<file path="src/rtl/strand_serializer_if.sv">
// strand_serializer_if: word-in / base-out handshake bundle for the strand serializer
`timescale 1ns/1ps
interface strand_serializer_if #(parameter int N = 4);
  localparam int IW = (N > 1) ? $clog2(N) : 1;
  logic          word_valid;
  logic          word_ready;
  logic [2*N-1:0] word_in;
  logic          rev_in;
  logic          comp_in;
  logic          base_valid;
  logic          base_ready;
  logic [1:0]    base_out;
  logic          base_last;
  logic [IW-1:0] base_idx;
  modport master (
    output word_valid, word_in, rev_in, comp_in, base_ready,
    input  word_ready, base_valid, base_out, base_last, base_idx
  );
  modport slave (
    input  word_valid, word_in, rev_in, comp_in, base_ready,
    output word_ready, base_valid, base_out, base_last, base_idx
  );
endinterface

</file>
<file path="src/rtl/strand_serializer.sv">
// strand_serializer: packed DNA word to base-serial stream with optional reverse/complement
`timescale 1ns/1ps
module strand_serializer #(
  parameter int N = 4
) (
  input logic               clk,
  input logic               rst_n,
  strand_serializer_if.slave bus
);
  localparam int IW = (N > 1) ? $clog2(N) : 1;
  localparam logic [IW-1:0] LASTI = IW'(N - 1);
  typedef enum logic {IDLE, SEND} state_t;
  state_t         state_q;
  logic [2*N-1:0] sr_q, word_n;
  logic           rev_q, comp_q, rev_n, comp_n;
  logic [IW-1:0]  cnt_q, cnt_d, k_d, idx_q;
  logic [1:0]     base_q, base_d;
  logic           last_q, last_d;
  logic           ready, accept, hs;
  assign ready  = rst_n && (state_q == IDLE || (last_q && bus.base_ready));
  assign accept = bus.word_valid && ready;
  assign hs     = (state_q == SEND) && bus.base_ready;
  assign bus.word_ready = ready;
  assign bus.base_valid = (state_q == SEND);
  assign bus.base_out   = base_q;
  assign bus.base_last  = last_q;
  assign bus.base_idx   = idx_q;
  // Next beat: a freshly accepted word starts at beat 0, otherwise the count advances on a handshake
  always_comb begin
    word_n = accept ? bus.word_in : sr_q;
    rev_n  = accept ? bus.rev_in : rev_q;
    comp_n = accept ? bus.comp_in : comp_q;
    cnt_d  = accept ? '0 : hs ? cnt_q + IW'(1) : cnt_q;
    k_d    = rev_n ? LASTI - cnt_d : cnt_d;
    base_d = word_n[{k_d, 1'b0} +: 2] ^ {1'b0, comp_n};
    last_d = (cnt_d == LASTI);
  end
  // Control FSM with registered base outputs; outputs only move on accept or a non-final handshake
  always_ff @(posedge clk or negedge rst_n) begin
    if (!rst_n) begin
      state_q <= IDLE;
      sr_q    <= '0;
      rev_q   <= 1'b0;
      comp_q  <= 1'b0;
      cnt_q   <= '0;
      base_q  <= 2'b00;
      idx_q   <= '0;
      last_q  <= 1'b0;
    end else begin
      if (accept) begin
        state_q <= SEND;
        sr_q    <= bus.word_in;
        rev_q   <= bus.rev_in;
        comp_q  <= bus.comp_in;
      end else if (hs && last_q) begin
        state_q <= IDLE;
      end
      cnt_q <= cnt_d;
      if (accept || (hs && !last_q)) begin
        base_q <= base_d;
        idx_q  <= k_d;
        last_q <= last_d;
      end
    end
  end
endmodule

</file>
<file path="src/flat_wrapper.sv">
// flat-port wrapper written by rule: the top's interface ports become plain ports
module strand_serializer_flat 
#(
  parameter int N = 4
)
  (clk, rst_n, bus_word_valid, bus_word_in, bus_rev_in, bus_comp_in, bus_base_ready, bus_word_ready, bus_base_valid, bus_base_out, bus_base_last, bus_base_idx);
  strand_serializer_if #(.N(N)) bus_i ();
  input logic clk;
  input logic rst_n;
  input wire logic [$bits(bus_i.word_valid)-1:0] bus_word_valid;
  input wire logic [$bits(bus_i.word_in)-1:0] bus_word_in;
  input wire logic [$bits(bus_i.rev_in)-1:0] bus_rev_in;
  input wire logic [$bits(bus_i.comp_in)-1:0] bus_comp_in;
  input wire logic [$bits(bus_i.base_ready)-1:0] bus_base_ready;
  output wire logic [$bits(bus_i.word_ready)-1:0] bus_word_ready;
  output wire logic [$bits(bus_i.base_valid)-1:0] bus_base_valid;
  output wire logic [$bits(bus_i.base_out)-1:0] bus_base_out;
  output wire logic [$bits(bus_i.base_last)-1:0] bus_base_last;
  output wire logic [$bits(bus_i.base_idx)-1:0] bus_base_idx;
  assign bus_i.word_valid = bus_word_valid;
  assign bus_i.word_in = bus_word_in;
  assign bus_i.rev_in = bus_rev_in;
  assign bus_i.comp_in = bus_comp_in;
  assign bus_i.base_ready = bus_base_ready;
  assign bus_word_ready = bus_i.word_ready;
  assign bus_base_valid = bus_i.base_valid;
  assign bus_base_out = bus_i.base_out;
  assign bus_base_last = bus_i.base_last;
  assign bus_base_idx = bus_i.base_idx;
  strand_serializer #(.N(N)) u_core (.clk(clk), .rst_n(rst_n), .bus(bus_i));
endmodule
</file>
<file path="config.mk">
export PLATFORM = ihp-sg13g2
export DESIGN_NAME = strand_serializer_flat
export DESIGN_NICKNAME = d
export VERILOG_FILES = /design/src/rtl/strand_serializer_if.sv /design/src/rtl/strand_serializer.sv /design/src/flat_wrapper.sv
export SDC_FILE = /design/constraint.sdc
export NUM_CORES = 1
export LEC_CHECK = 0
export ABC_AREA = 1
export BUFFER_PORTS_ARGS = -buffer_cell sg13g2_buf_2
export CAP_MARGIN = 20
export CORE_MARGIN = 20
export CORE_UTILIZATION = 40
export CTS_BUF_LIST = sg13g2_buf_2 sg13g2_buf_4 sg13g2_buf_8
export DETAILED_ROUTE_END_ITERATION = 12
export REMOVE_ABC_BUFFERS = 1
export SETUP_SLACK_MARGIN = 0.5
export SLEW_MARGIN = 25
export SYNTH_ARGS = -nofsm -noshare
export SYNTH_HDL_FRONTEND = slang
export SYNTH_SLANG_ARGS = --single-unit
</file>
<file path="constraint.sdc">
create_clock -name clk -period 1.4 [get_ports clk]
set_input_delay 0.14 -clock clk [delete_from_list [all_inputs] [get_ports clk]]
set_output_delay 0.14 -clock clk [all_outputs]
set_load 0.03 [all_outputs]
</file>
==> summary.txt, run 1 <==
Yosys
  • Sequential area share after synthesis: 56.2%
  • Avg Inst Size Synth: 16.7 µm²
  • Mapped cell area: 1570 µm²
  • Post-synthesis compound-gate area fraction: 6.94%
  • Mux cell area share after synthesis: 3.47%
  • Synthesis Warnings: 1
  • Number of library cell types mapped by synthesis: 19
  • Simple-gate area share of the yosys netlist: 23.9%
  • Largest family of logic cells by synthesized area: simple AND/OR/NAND/NOR gates
  • Flip-flop and latch count after synthesis: 18
  • Synth Instances: 94
  • XOR/XNOR share of the synthesized area: 3.70%

Floorplanning
  • Initial Utilization: 44.4%
  • Tap Cells: 0
  • Core region area: 3540 µm²
  • Die area: 10500 µm²
  • Std-Cell Rows: 15
  • I/O pin total: 21
  • Die height: 103 µm
  • Die Wd: 103 µm

Drt
  • Post-route ant nets: 0
  • Vias per std cell: 5.19
  • Wire length per cell: 20.7 µm
  • Iter 0 DRT Violations: 39
  • TritonRoute pass-1 iters: 4
  • Drt total wl: 3100 µm
  • Vias: 778
  • Drt drc: 0

Finish
  • Final Cell Area: 2120 µm²
  • Final nets: 164
  • Synth-to-Final Area Change: 34.8%
  • ANT cells: 0
  • Share of layout cells above drive strength 1: 34.0%

Global route
  • Total GRT Usage: 4.33%
  • Antenna violations before repair: 0
  • First-pass GRT wire length: 4880 µm
  • Largest net degree at the start of global routing: 9
  • Number of global-route vias before repair: 820
  • Grt total ovfl: 0

Timing
  • RSZ-0062 raised after global routing: true
  • Slew margin rel.: 91.2%
  • Tcrit/Tclk final: 91.9%
  • Setup WS post-layout: 113 ps
  • Final setup TNS: 0 ps
  • Worst-Margin Slew: 220 ps
  • Fmax: 0.777 GHz
  • Max Slew Vio Count: 0
  • Final Critical Period: 1290 ps
  • Final hold slack: 161 ps
  • Final Hold Fails: 0
  • Worst Skew: 8.24 ps
  • Max-fanout violation count: 0
  • Setup violations, final: 0

Pwr
  • Combinational power share: 46.4%
  • Switch Pwr: 0.000797 W
  • Peak VDD IR: 0.00668 V
  • Total power: 0.00240 W
  • Sequential share of power: 45.7%
  • Power density over the cells: 1130 nW/µm²
  • Clock power frac: 8.0%
  • Total leakage power: 103 nW
  • Int Power: 0.00160 W
  • Net Sw Frac: 33.2%

Worst setup path
  • Crit path required time: 1480 ps
  • Worst setup path class: flop to flop
  • Crit end category: flop
  • Startpoint class of the critical path: flop
  • WP data arrival: 1370 ps
  • Worst Path Max Fanout: 4

CTS
  • Clock Tree Root: buf_2
  • CTS H-tree depth: 2
  • Worst-path clk slew: 60 ps
  • CTS tree: built
  • TritonCTS Buffers: 5
  • Clock Latency Late Sink: 190 ps
  • Max Root-Sink Buffers: 2
  • Hold Buf Count CTS: 0
  • CTS sink cnt: 18

Status
  • Status: complete, no violations

Place
  • DP Area: 1790 µm²
  • Half-perimeter wire length after placement: 2210 µm
  • GPL Wtd Cong: 0.491
  • I/O Buffers: 20
  • Post-Place Worst Slack: 8.38 ps

Run
  • Max Cap Viol: 0

Min path
  • Hold Crit Class: input pin to flop
[power by group through the flow]
stage | Clock, W | Combinational (W) | Sequential (W)
after floorplan | 0 | 0.000530 | 0.00117
after global placement | 0 | 0.000802 | 0.00110
after detailed placement | 0 | 0.000815 | 0.00111
after CTS | 0.000200 | 0.000964 | 0.00110
after global routing | 0.000222 | 0.00123 | 0.00111
final | 0.000191 | 0.00111 | 0.00110
[cell usage after synthesis]
library cell  number  share of area, %
dfrbpq_1          18                56
nand2_1           15               6.9
inv_1             11               3.8
nand3_1            9               5.2
o21ai_1            9               5.2
nand2_2            7               4.9
nand2b_1           6               3.5
a21oi_1            3               1.7
mux2_1             3               3.5
nor2_1             2              0.92
xnor2_1            2               1.8
xor2_1             2               1.8
and2_1             1              0.58
buf_2              1              0.58
buf_4              1              0.92
inv_2              1              0.46
nand4_1            1              0.69
nor2_2             1              0.69
nor3_1             1              0.58
[cells in the final DEF, fill, tap and decap left out]
master,count
nand2_1,13
inv_2,4
dfrbpq_2,2
nor3_2,1
nor2_2,2
buf_2,27
buf_8,4
xor2_1,2
nand2b_1,6
o21ai_1,9
a21oi_1,1
nand4_1,1
inv_1,10
xnor2_1,2
buf_1,25
a21oi_2,2
nor2_1,1
and2_1,1
dfrbpq_1,16
mux2_1,3
nand2_2,9
nand3_1,9
[per-layer routing]
layer   track usage, %  vias up  wire [µm]
Metal2            10.8      339       1730
Metal4               0        0         47
Metal5               0        -          0
Metal3            7.01       11       1330
Metal1               -      428          -
[worst paths after layout]
path	slack, ps	depth (start not counted)	from	endpoint
max	110	12	u_core.bus.base_last	u_core.bus.base_out[0]
min reg2reg	300	2	u_core.bus.base_idx[1]	u_core.bus.base_idx[1]
max reg2reg	110	12	u_core.bus.base_last	u_core.bus.base_out[0]
min	160	3	bus_word_in[0]	u_core.sr_q[0]
max in group asynchronous	560	4	rst_n	u_core.sr_q[7]
min in group asynchronous	330	2	rst_n	u_core.bus.base_last
[timing repair]
action | CTS | global route
gates resized for setup | 10 | 10
pin swaps | 7 | 7
setup buffers | 18 | 6
setup endpoints to repair | 14 | 16
[worst max-delay path, cell delays in order, from the launching register on]
cell and delay, ps:
dfrbpq_2 200, nand2_2 40, nand2_2 30, buf_1 80
nand4_1 160, nand2_2 120, xor2_1 190, buf_1 110
nand2_2 60, nand2_1 50, nand2_1 50, nand3_1 40
nand2_1 40
[cell type report]
type                       count  area [µm²]
clock buffer                   5        45.4
sequential                    18         885
multi-input combinational     62         626
inverter                      12        72.6
fill                         192        1420
timing repair buffer          51         475
clock inverter                 2        10.9
[registers in the layout (all words and copies together), names as in the netlist]
signal and count:
u_core.bus.base_idx 2, u_core.bus.base_valid 1, u_core.bus.base_out 2, u_core.comp_q 1
u_core.rev_q 1, u_core.cnt_q 2, u_core.bus.base_last 1, u_core.sr_q 8
[through the flow]
step	util, %	std cells
after detailed placement	50.5	119
final	59.8	150
after global placement	50.5	119
after global routing	59.8	150
after CTS	56.8	144
after floorplan	-	92
[cell families after synthesis]
kind of cell,Yosys count
and+or+nand+nor,43
AOI/OAI and AO/OA,12
xor gates and xnor gates,4
muxes,3
DFF,18
buffers and inverters,14
Note: power is estimated with default switching activity, not from simulation.
==> run 2: changes to the inputs <==
- CORE_AREA: not set -> 18 18 81 84
- CORE_MARGIN: 20 -> not set
- CORE_UTILIZATION: 40 -> not set
- DIE_AREA: not set -> 0 0 99 102
- clock period: 1.4 -> 1.6 ns (I/O delays scaled with it)
==> run 2 against run 1 <==
  * Non-clock buffer count decreased by 15
  * Design area decreased by 9.2%
  * Combinational power decreased by 28%
  * Via count decreased by 4.9%
  * Fmax increased by 4.6%
  * Largest cell class unchanged
  * Total power decreased by 20%
  * Sequential cell count unchanged
  * Clock power decreased by 13%
  * First-iteration DRC count increased by 82%
  * Global-route usage increased by 0.39 points
==> summary.txt, run 2 (synthesis gave the netlist of run 1 again) <==
Timing
  • Final Critical Period: 1230 ps
  • Tcrit/Tclk final: 76.9%
  • Slew margin rel.: 89.3%
  • Worst-Margin Slew: 269 ps
  • Setup violations, final: 0
  • Worst Skew: 12.5 ps
  • Max Slew Vio Count: 0
  • RSZ-0062 raised after global routing: true
  • Max-fanout violation count: 0
  • Final Hold Fails: 0
  • Final setup TNS: 0 ps
  • Fmax: 0.812 GHz

Finish
  • Most frequent cells in the layout: buf_2 (30), dfrbpq_1 (16), nand2_1 (15)
  • Fin cells: 135
  • Max reg flops: 8
  • Top reg by flops: u_core.sr_q
  • Final nets: 149
  • FF/Latch Area: 885 µm²
  • Multi-input gate area: 597 µm²
  • ANT cells: 0
  • Synth-to-Final Area Change: 22.4%
  • Fill cell count: 246
  • Final Cell Area: 1920 µm²
  • Most common cell after layout, fill and taps aside: buf_2
  • Share of layout cells above drive strength 1: 31.9%

Drt
  • Iter 0 DRT Violations: 71
  • Post-route ant nets: 0
  • Vias per std cell: 5.48
  • Wire length per cell: 22.0 µm
  • Drt total wl: 2980 µm
  • TritonRoute pass-1 iters: 4
  • Vias: 740
  • Drt drc: 0

Floorplanning
  • Die Wd: 99 µm
  • Core region area: 4010 µm²
  • Initial Utilization: 39.1%
  • Die height: 102 µm
  • I/O pin total: 21
  • Std-Cell Rows: 17
  • Tap Cells: 0
  • Die area: 10100 µm²

CTS
  • Clock Latency Late Sink: 190 ps
  • Hold Buf Count CTS: 0
  • CTS sink cnt: 18
  • TritonCTS Buffers: 5
  • Clock Tree Root: buf_2
  • CTS H-tree depth: 2
  • CTS tree: built
  • Max Root-Sink Buffers: 2
  • Worst-path clk slew: 60 ps

Status
  • Status: complete, no violations

Pwr
  • Int Power: 0.00130 W
  • Peak VDD IR: 0.00908 V
  • Net Sw Frac: 32.5%
  • Clock power frac: 8.6%
  • Power density over the cells: 1010 nW/µm²
  • Total leakage power: 139 nW
  • Sequential share of power: 49.9%
  • Switch Pwr: 0.000628 W
  • Combinational power share: 41.5%

Worst setup path
  • Worst setup path class: flop to flop
  • WP data arrival: 1310 ps
  • CP peak stage delay: 200 ps
  • Worst Path Max Fanout: 4
  • Worst path bufs/invs: 2
  • Crit path required time: 1680 ps
  • Slowest cell on the critical path: dfrbpq_2
  • Critical path's most frequent cell: nand2_2
  • Crit-path cells: nand2_2 > nand2_2 > nand3_1 > buf_2 > nand2_2 > nand2_2 > xor2_1 > inv_2 > nand3_1 > nand2_1 > nand2_1 > nand3_1 > nand2_1
  • Family with the most delay on the worst path: simple AND/OR/NAND/NOR gates
  • Reg2Reg Setup Slack: 370 ps
  • Crit end category: flop
  • Startpoint class of the critical path: flop

Min path
  • Hold Crit Class: input pin to async pin

Place
  • DP Area: 1770 µm²
  • Half-perimeter wire length after placement: 2270 µm
  • Dpl cells: 118
  • GPL Wtd Cong: 0.484
  • I/O Buffers: 20

Global route
  • Number of global-route vias before repair: 775
  • First-pass GRT wire length: 4950 µm
  • Largest net degree at the start of global routing: 8
  • Grt total ovfl: 0
  • Total GRT Usage: 4.72%
  • Antenna violations before repair: 0

Run
  • Max Cap Viol: 0
[run 2: timing repair]
item / CTS / global route
setup buffers: 8 / 2
pin swaps: 6 / 6
endpoints found under the setup margin: 8 / 8
gates resized for setup: 3 / 6
gates cloned: 0 / 0
[run 2: cell type report]
class,instances,area share (%)
clock buffers,5,2.36
clock inverters,2,0.567
inverters,12,3.59
multi-input cells,62,31.1
flip-flops and latches,18,46.1
repair buffers,36,16.3
[run 2: power by group through the flow]
stage	Combinational, W	Clock (W)	Sequential, W
after floorplan	0.000463	0	0.00102
after global placement	0.000701	0	0.000966
after detailed placement	0.000709	0	0.000972
after CTS	0.000766	0.000171	0.000963
after global routing	0.000911	0.000195	0.000978
final	0.000803	0.000166	0.000964
[run 2: stage by stage]
step	power, W	hold slack, ps	setup slack (ps)	util, %
after CTS	0.00190	165	372	47.2
after detailed placement	0.00168	292	271	44.2
final	0.00193	175	369	47.9
after global placement	0.00167	287	317	44.2
after global routing	0.00208	146	197	47.9
after floorplan	0.00148	257	-11.8	-
[run 2: routing by layer]
metal	vias up	track usage [%]	wire length, µm
Metal4	0	0	115
Metal2	326	11.5	1580
Metal1	399	-	-
Metal3	15	7.77	1280
Metal5	-	0	0
[run 2: final timing paths]
| kind | start | end | cells after the start |
|---|---|---|---|
| max | u_core.bus.base_last | u_core.bus.base_out[0] | 13 |
| min | rst_n | u_core.bus.base_valid | 1 |
| max reg2reg | u_core.bus.base_last | u_core.bus.base_out[0] | 13 |
| min reg2reg | u_core.bus.base_idx[0] | u_core.bus.base_idx[0] | 2 |
| max in group asynchronous | rst_n | u_core.bus.base_idx[1] | 3 |
| min in group clk | bus_word_in[4] | u_core.sr_q[4] | 2 |
==> run 3: changes to the inputs <==
- ABC_AREA: 1 -> 0
- PLACE_DENSITY: not set -> 0.69
- clock period: 1.6 -> 1.1 ns (I/O delays scaled with it)
==> run 3 against run 2 <==
  * The flow now finishes with violations (setup timing)
  * Critical path depth decreased by 7
  * Clock power increased by 42%
  * Hold slack got worse by 57 ps
  * Critical path type unchanged
  * Critical endpoint unchanged
  * Largest cell class unchanged
  * Highest routed layer is now Metal5
==> summary.txt, run 3 <==
Worst setup path
  • Worst Path Max Fanout: 3
  • Worst setup path class: flop to flop
  • Crit end category: flop
  • Slowest cell on the critical path: mux2_1
  • WP data arrival: 1230 ps
  • Crit-path cells: nand3_1 > xnor2_1 > mux2_1 > a22oi_1 > mux2_1 > nand4_1
  • Startpoint class of the critical path: flop
  • Critical path's most frequent cell: mux2_1
  • CP peak stage delay: 200 ps
  • Crit path required time: 1170 ps
  • Family with the most delay on the worst path: multiplexers
  • Worst path bufs/invs: 0

Finish
  • Synth-to-Final Area Change: 39.4%
  • Final Util: 59.2%
  • Top reg by flops: u_core.sr_q
  • FF/Latch Area: 894 µm²
  • Max reg flops: 8
  • Fill cell count: 210
  • Share of layout cells above drive strength 1: 32.2%
  • Final Cell Area: 2380 µm²
  • Fin cells: 152
  • Final nets: 166
  • Most frequent cells in the layout: buf_1 (28), buf_2 (26), mux2_1 (13)
  • ANT cells: 0
  • Multi-input gate area: 782 µm²
  • Most common cell after layout, fill and taps aside: buf_1

Place
  • Dpl cells: 133
  • I/O Buffers: 20
  • DP Area: 2050 µm²
  • GPL Wtd Cong: 0.470
  • Half-perimeter wire length after placement: 2470 µm

Timing
  • Setup violations, final: 1
  • Worst-Margin Slew: 223 ps
  • Max-fanout violation count: 0
  • Tcrit/Tclk final: 106%
  • Final Hold Fails: 0
  • Fmax: 0.857 GHz
  • Max Slew Vio Count: 0
  • Final hold slack: 118 ps
  • Slew margin rel.: 91.1%
  • Worst Skew: 7.88 ps
  • Final setup TNS: -67.5 ps
  • Final Critical Period: 1170 ps
  • RSZ-0062 raised after global routing: true
  • Setup WS post-layout: -67.5 ps

Run
  • Max Cap Viol: 0

Yosys
  • Flip-flop and latch count after synthesis: 18
  • Avg Inst Size Synth: 19.1 µm²
  • Mapped cell area: 1700 µm²
  • Most common cell in the netlist: dfrbpq_1
  • Synth top cells by count: dfrbpq_1 (18), mux2_1 (14), nand2_1 (7)
  • Sequential area share after synthesis: 51.8%
  • Number of library cell types mapped by synthesis: 23
  • Ranking of synthesized cells by area: dfrbpq_1 (52%), mux2_1 (15%), nand2_1 (3.0%)
  • Synth area leader: dfrbpq_1
  • Yosys top cell area share: 51.8%
  • Main synth FF type: dfrbpq_1
  • Synth Instances: 89
  • Synthesis Warnings: 1

CTS
  • CTS tree: built
  • CTS H-tree depth: 2
  • Clock Tree Root: buf_2
  • TritonCTS Buffers: 5
  • Max Root-Sink Buffers: 2
  • CTS sink cnt: 18
  • Clock Latency Late Sink: 190 ps
  • Worst-path clk slew: 60 ps

Floorplanning
  • Die area: 10100 µm²
  • Initial Utilization: 42.5%
  • Die Wd: 99 µm
  • Core region area: 4010 µm²
  • Std-Cell Rows: 17
  • Tap Cells: 0
  • Die height: 102 µm
  • I/O pin total: 21

Drt
  • Vias: 854
  • Drt total wl: 3180 µm
  • Vias per std cell: 5.62
  • TritonRoute pass-1 iters: 4
  • Post-route ant nets: 0
  • Wire length per cell: 20.9 µm
  • Drt drc: 0
  • Iter 0 DRT Violations: 50

Global route
  • Number of global-route vias before repair: 883
  • Total GRT Usage: 4.92%
  • Grt total ovfl: 0
  • Largest net degree at the start of global routing: 9
  • Antenna violations before repair: 0
  • First-pass GRT wire length: 5320 µm

Status
  • Failing checks: setup timing
  • Status: finished, violations left

Pwr
  • Power density over the cells: 1390 nW/µm²
  • Total leakage power: 120 nW
  • Peak VDD IR: 0.00969 V

Min path
  • Hold Crit Class: input pin to flop
## run 3: power by group
group | internal [W] | total [W] | switching [W]
Combinational | 0.000934 | 0.00157 | 0.000637
Sequential | 0.00136 | 0.00149 | 0.000127
Clock | 0.0000957 | 0.000236 | 0.000140
## run 3: worst paths after layout
kind,start,end,slack (ps),cells past startpoint
hold reg to reg,u_core.sr_q[4],u_core.sr_q[4],320,1
max in group asynchronous,rst_n,u_core.cnt_q[1],530,3
setup reg to reg,u_core.cnt_q[0],u_core.bus.base_out[0],-70,6
min in group asynchronous,rst_n,u_core.comp_q,270,2
hold / removal,bus_word_in[2],u_core.sr_q[2],120,2
setup / recovery,u_core.cnt_q[0],u_core.bus.base_out[0],-70,6
## run 3: final cells by class
class,instances,share of cell area [%]
Timing Repair Buffer,59,26.1
Sequential cell,18,37.7
Multi-Input combinational cell,64,32.9
Clock buffer,5,1.91
Inverter,4,0.917
Clock inverter,2,0.458
## run 3: logic make-up after synthesis
family | after synthesis | share of synthesized area (%)
AOI/OAI and AO/OA | 13 | 7.77
xor gates and xnor gates | 4 | 3.41
buffers and inverters | 7 | 3.51
DFF | 18 | 51.8
muxes | 15 | 17.1
and+or+nand+nor | 32 | 16.4
## run 3: metal layers
layer   track usage (%)  vias up  wire, µm
Metal5                0        -        39
Metal4                0        5        85
Metal3             6.80       16      1200
Metal2             13.6      382      1860
Metal1                -      451         -
## run 3: what timing repair did
action,CTS,global route
setup buffers,12,0
pin swaps,9,2
gates resized for setup,19,16
setup endpoints to repair,25,25
gates cloned,0,0
hold buffers,0,0
## run 3: per-stage QoR
step,setup slack (ps),total power [W]
after global placement,-24.7,0.00268
after global routing,-149,0.00350
after floorplan,-256,0.00231
after CTS,-52.7,0.00318
final,-67.5,0.00330
after detailed placement,-65.7,0.00271
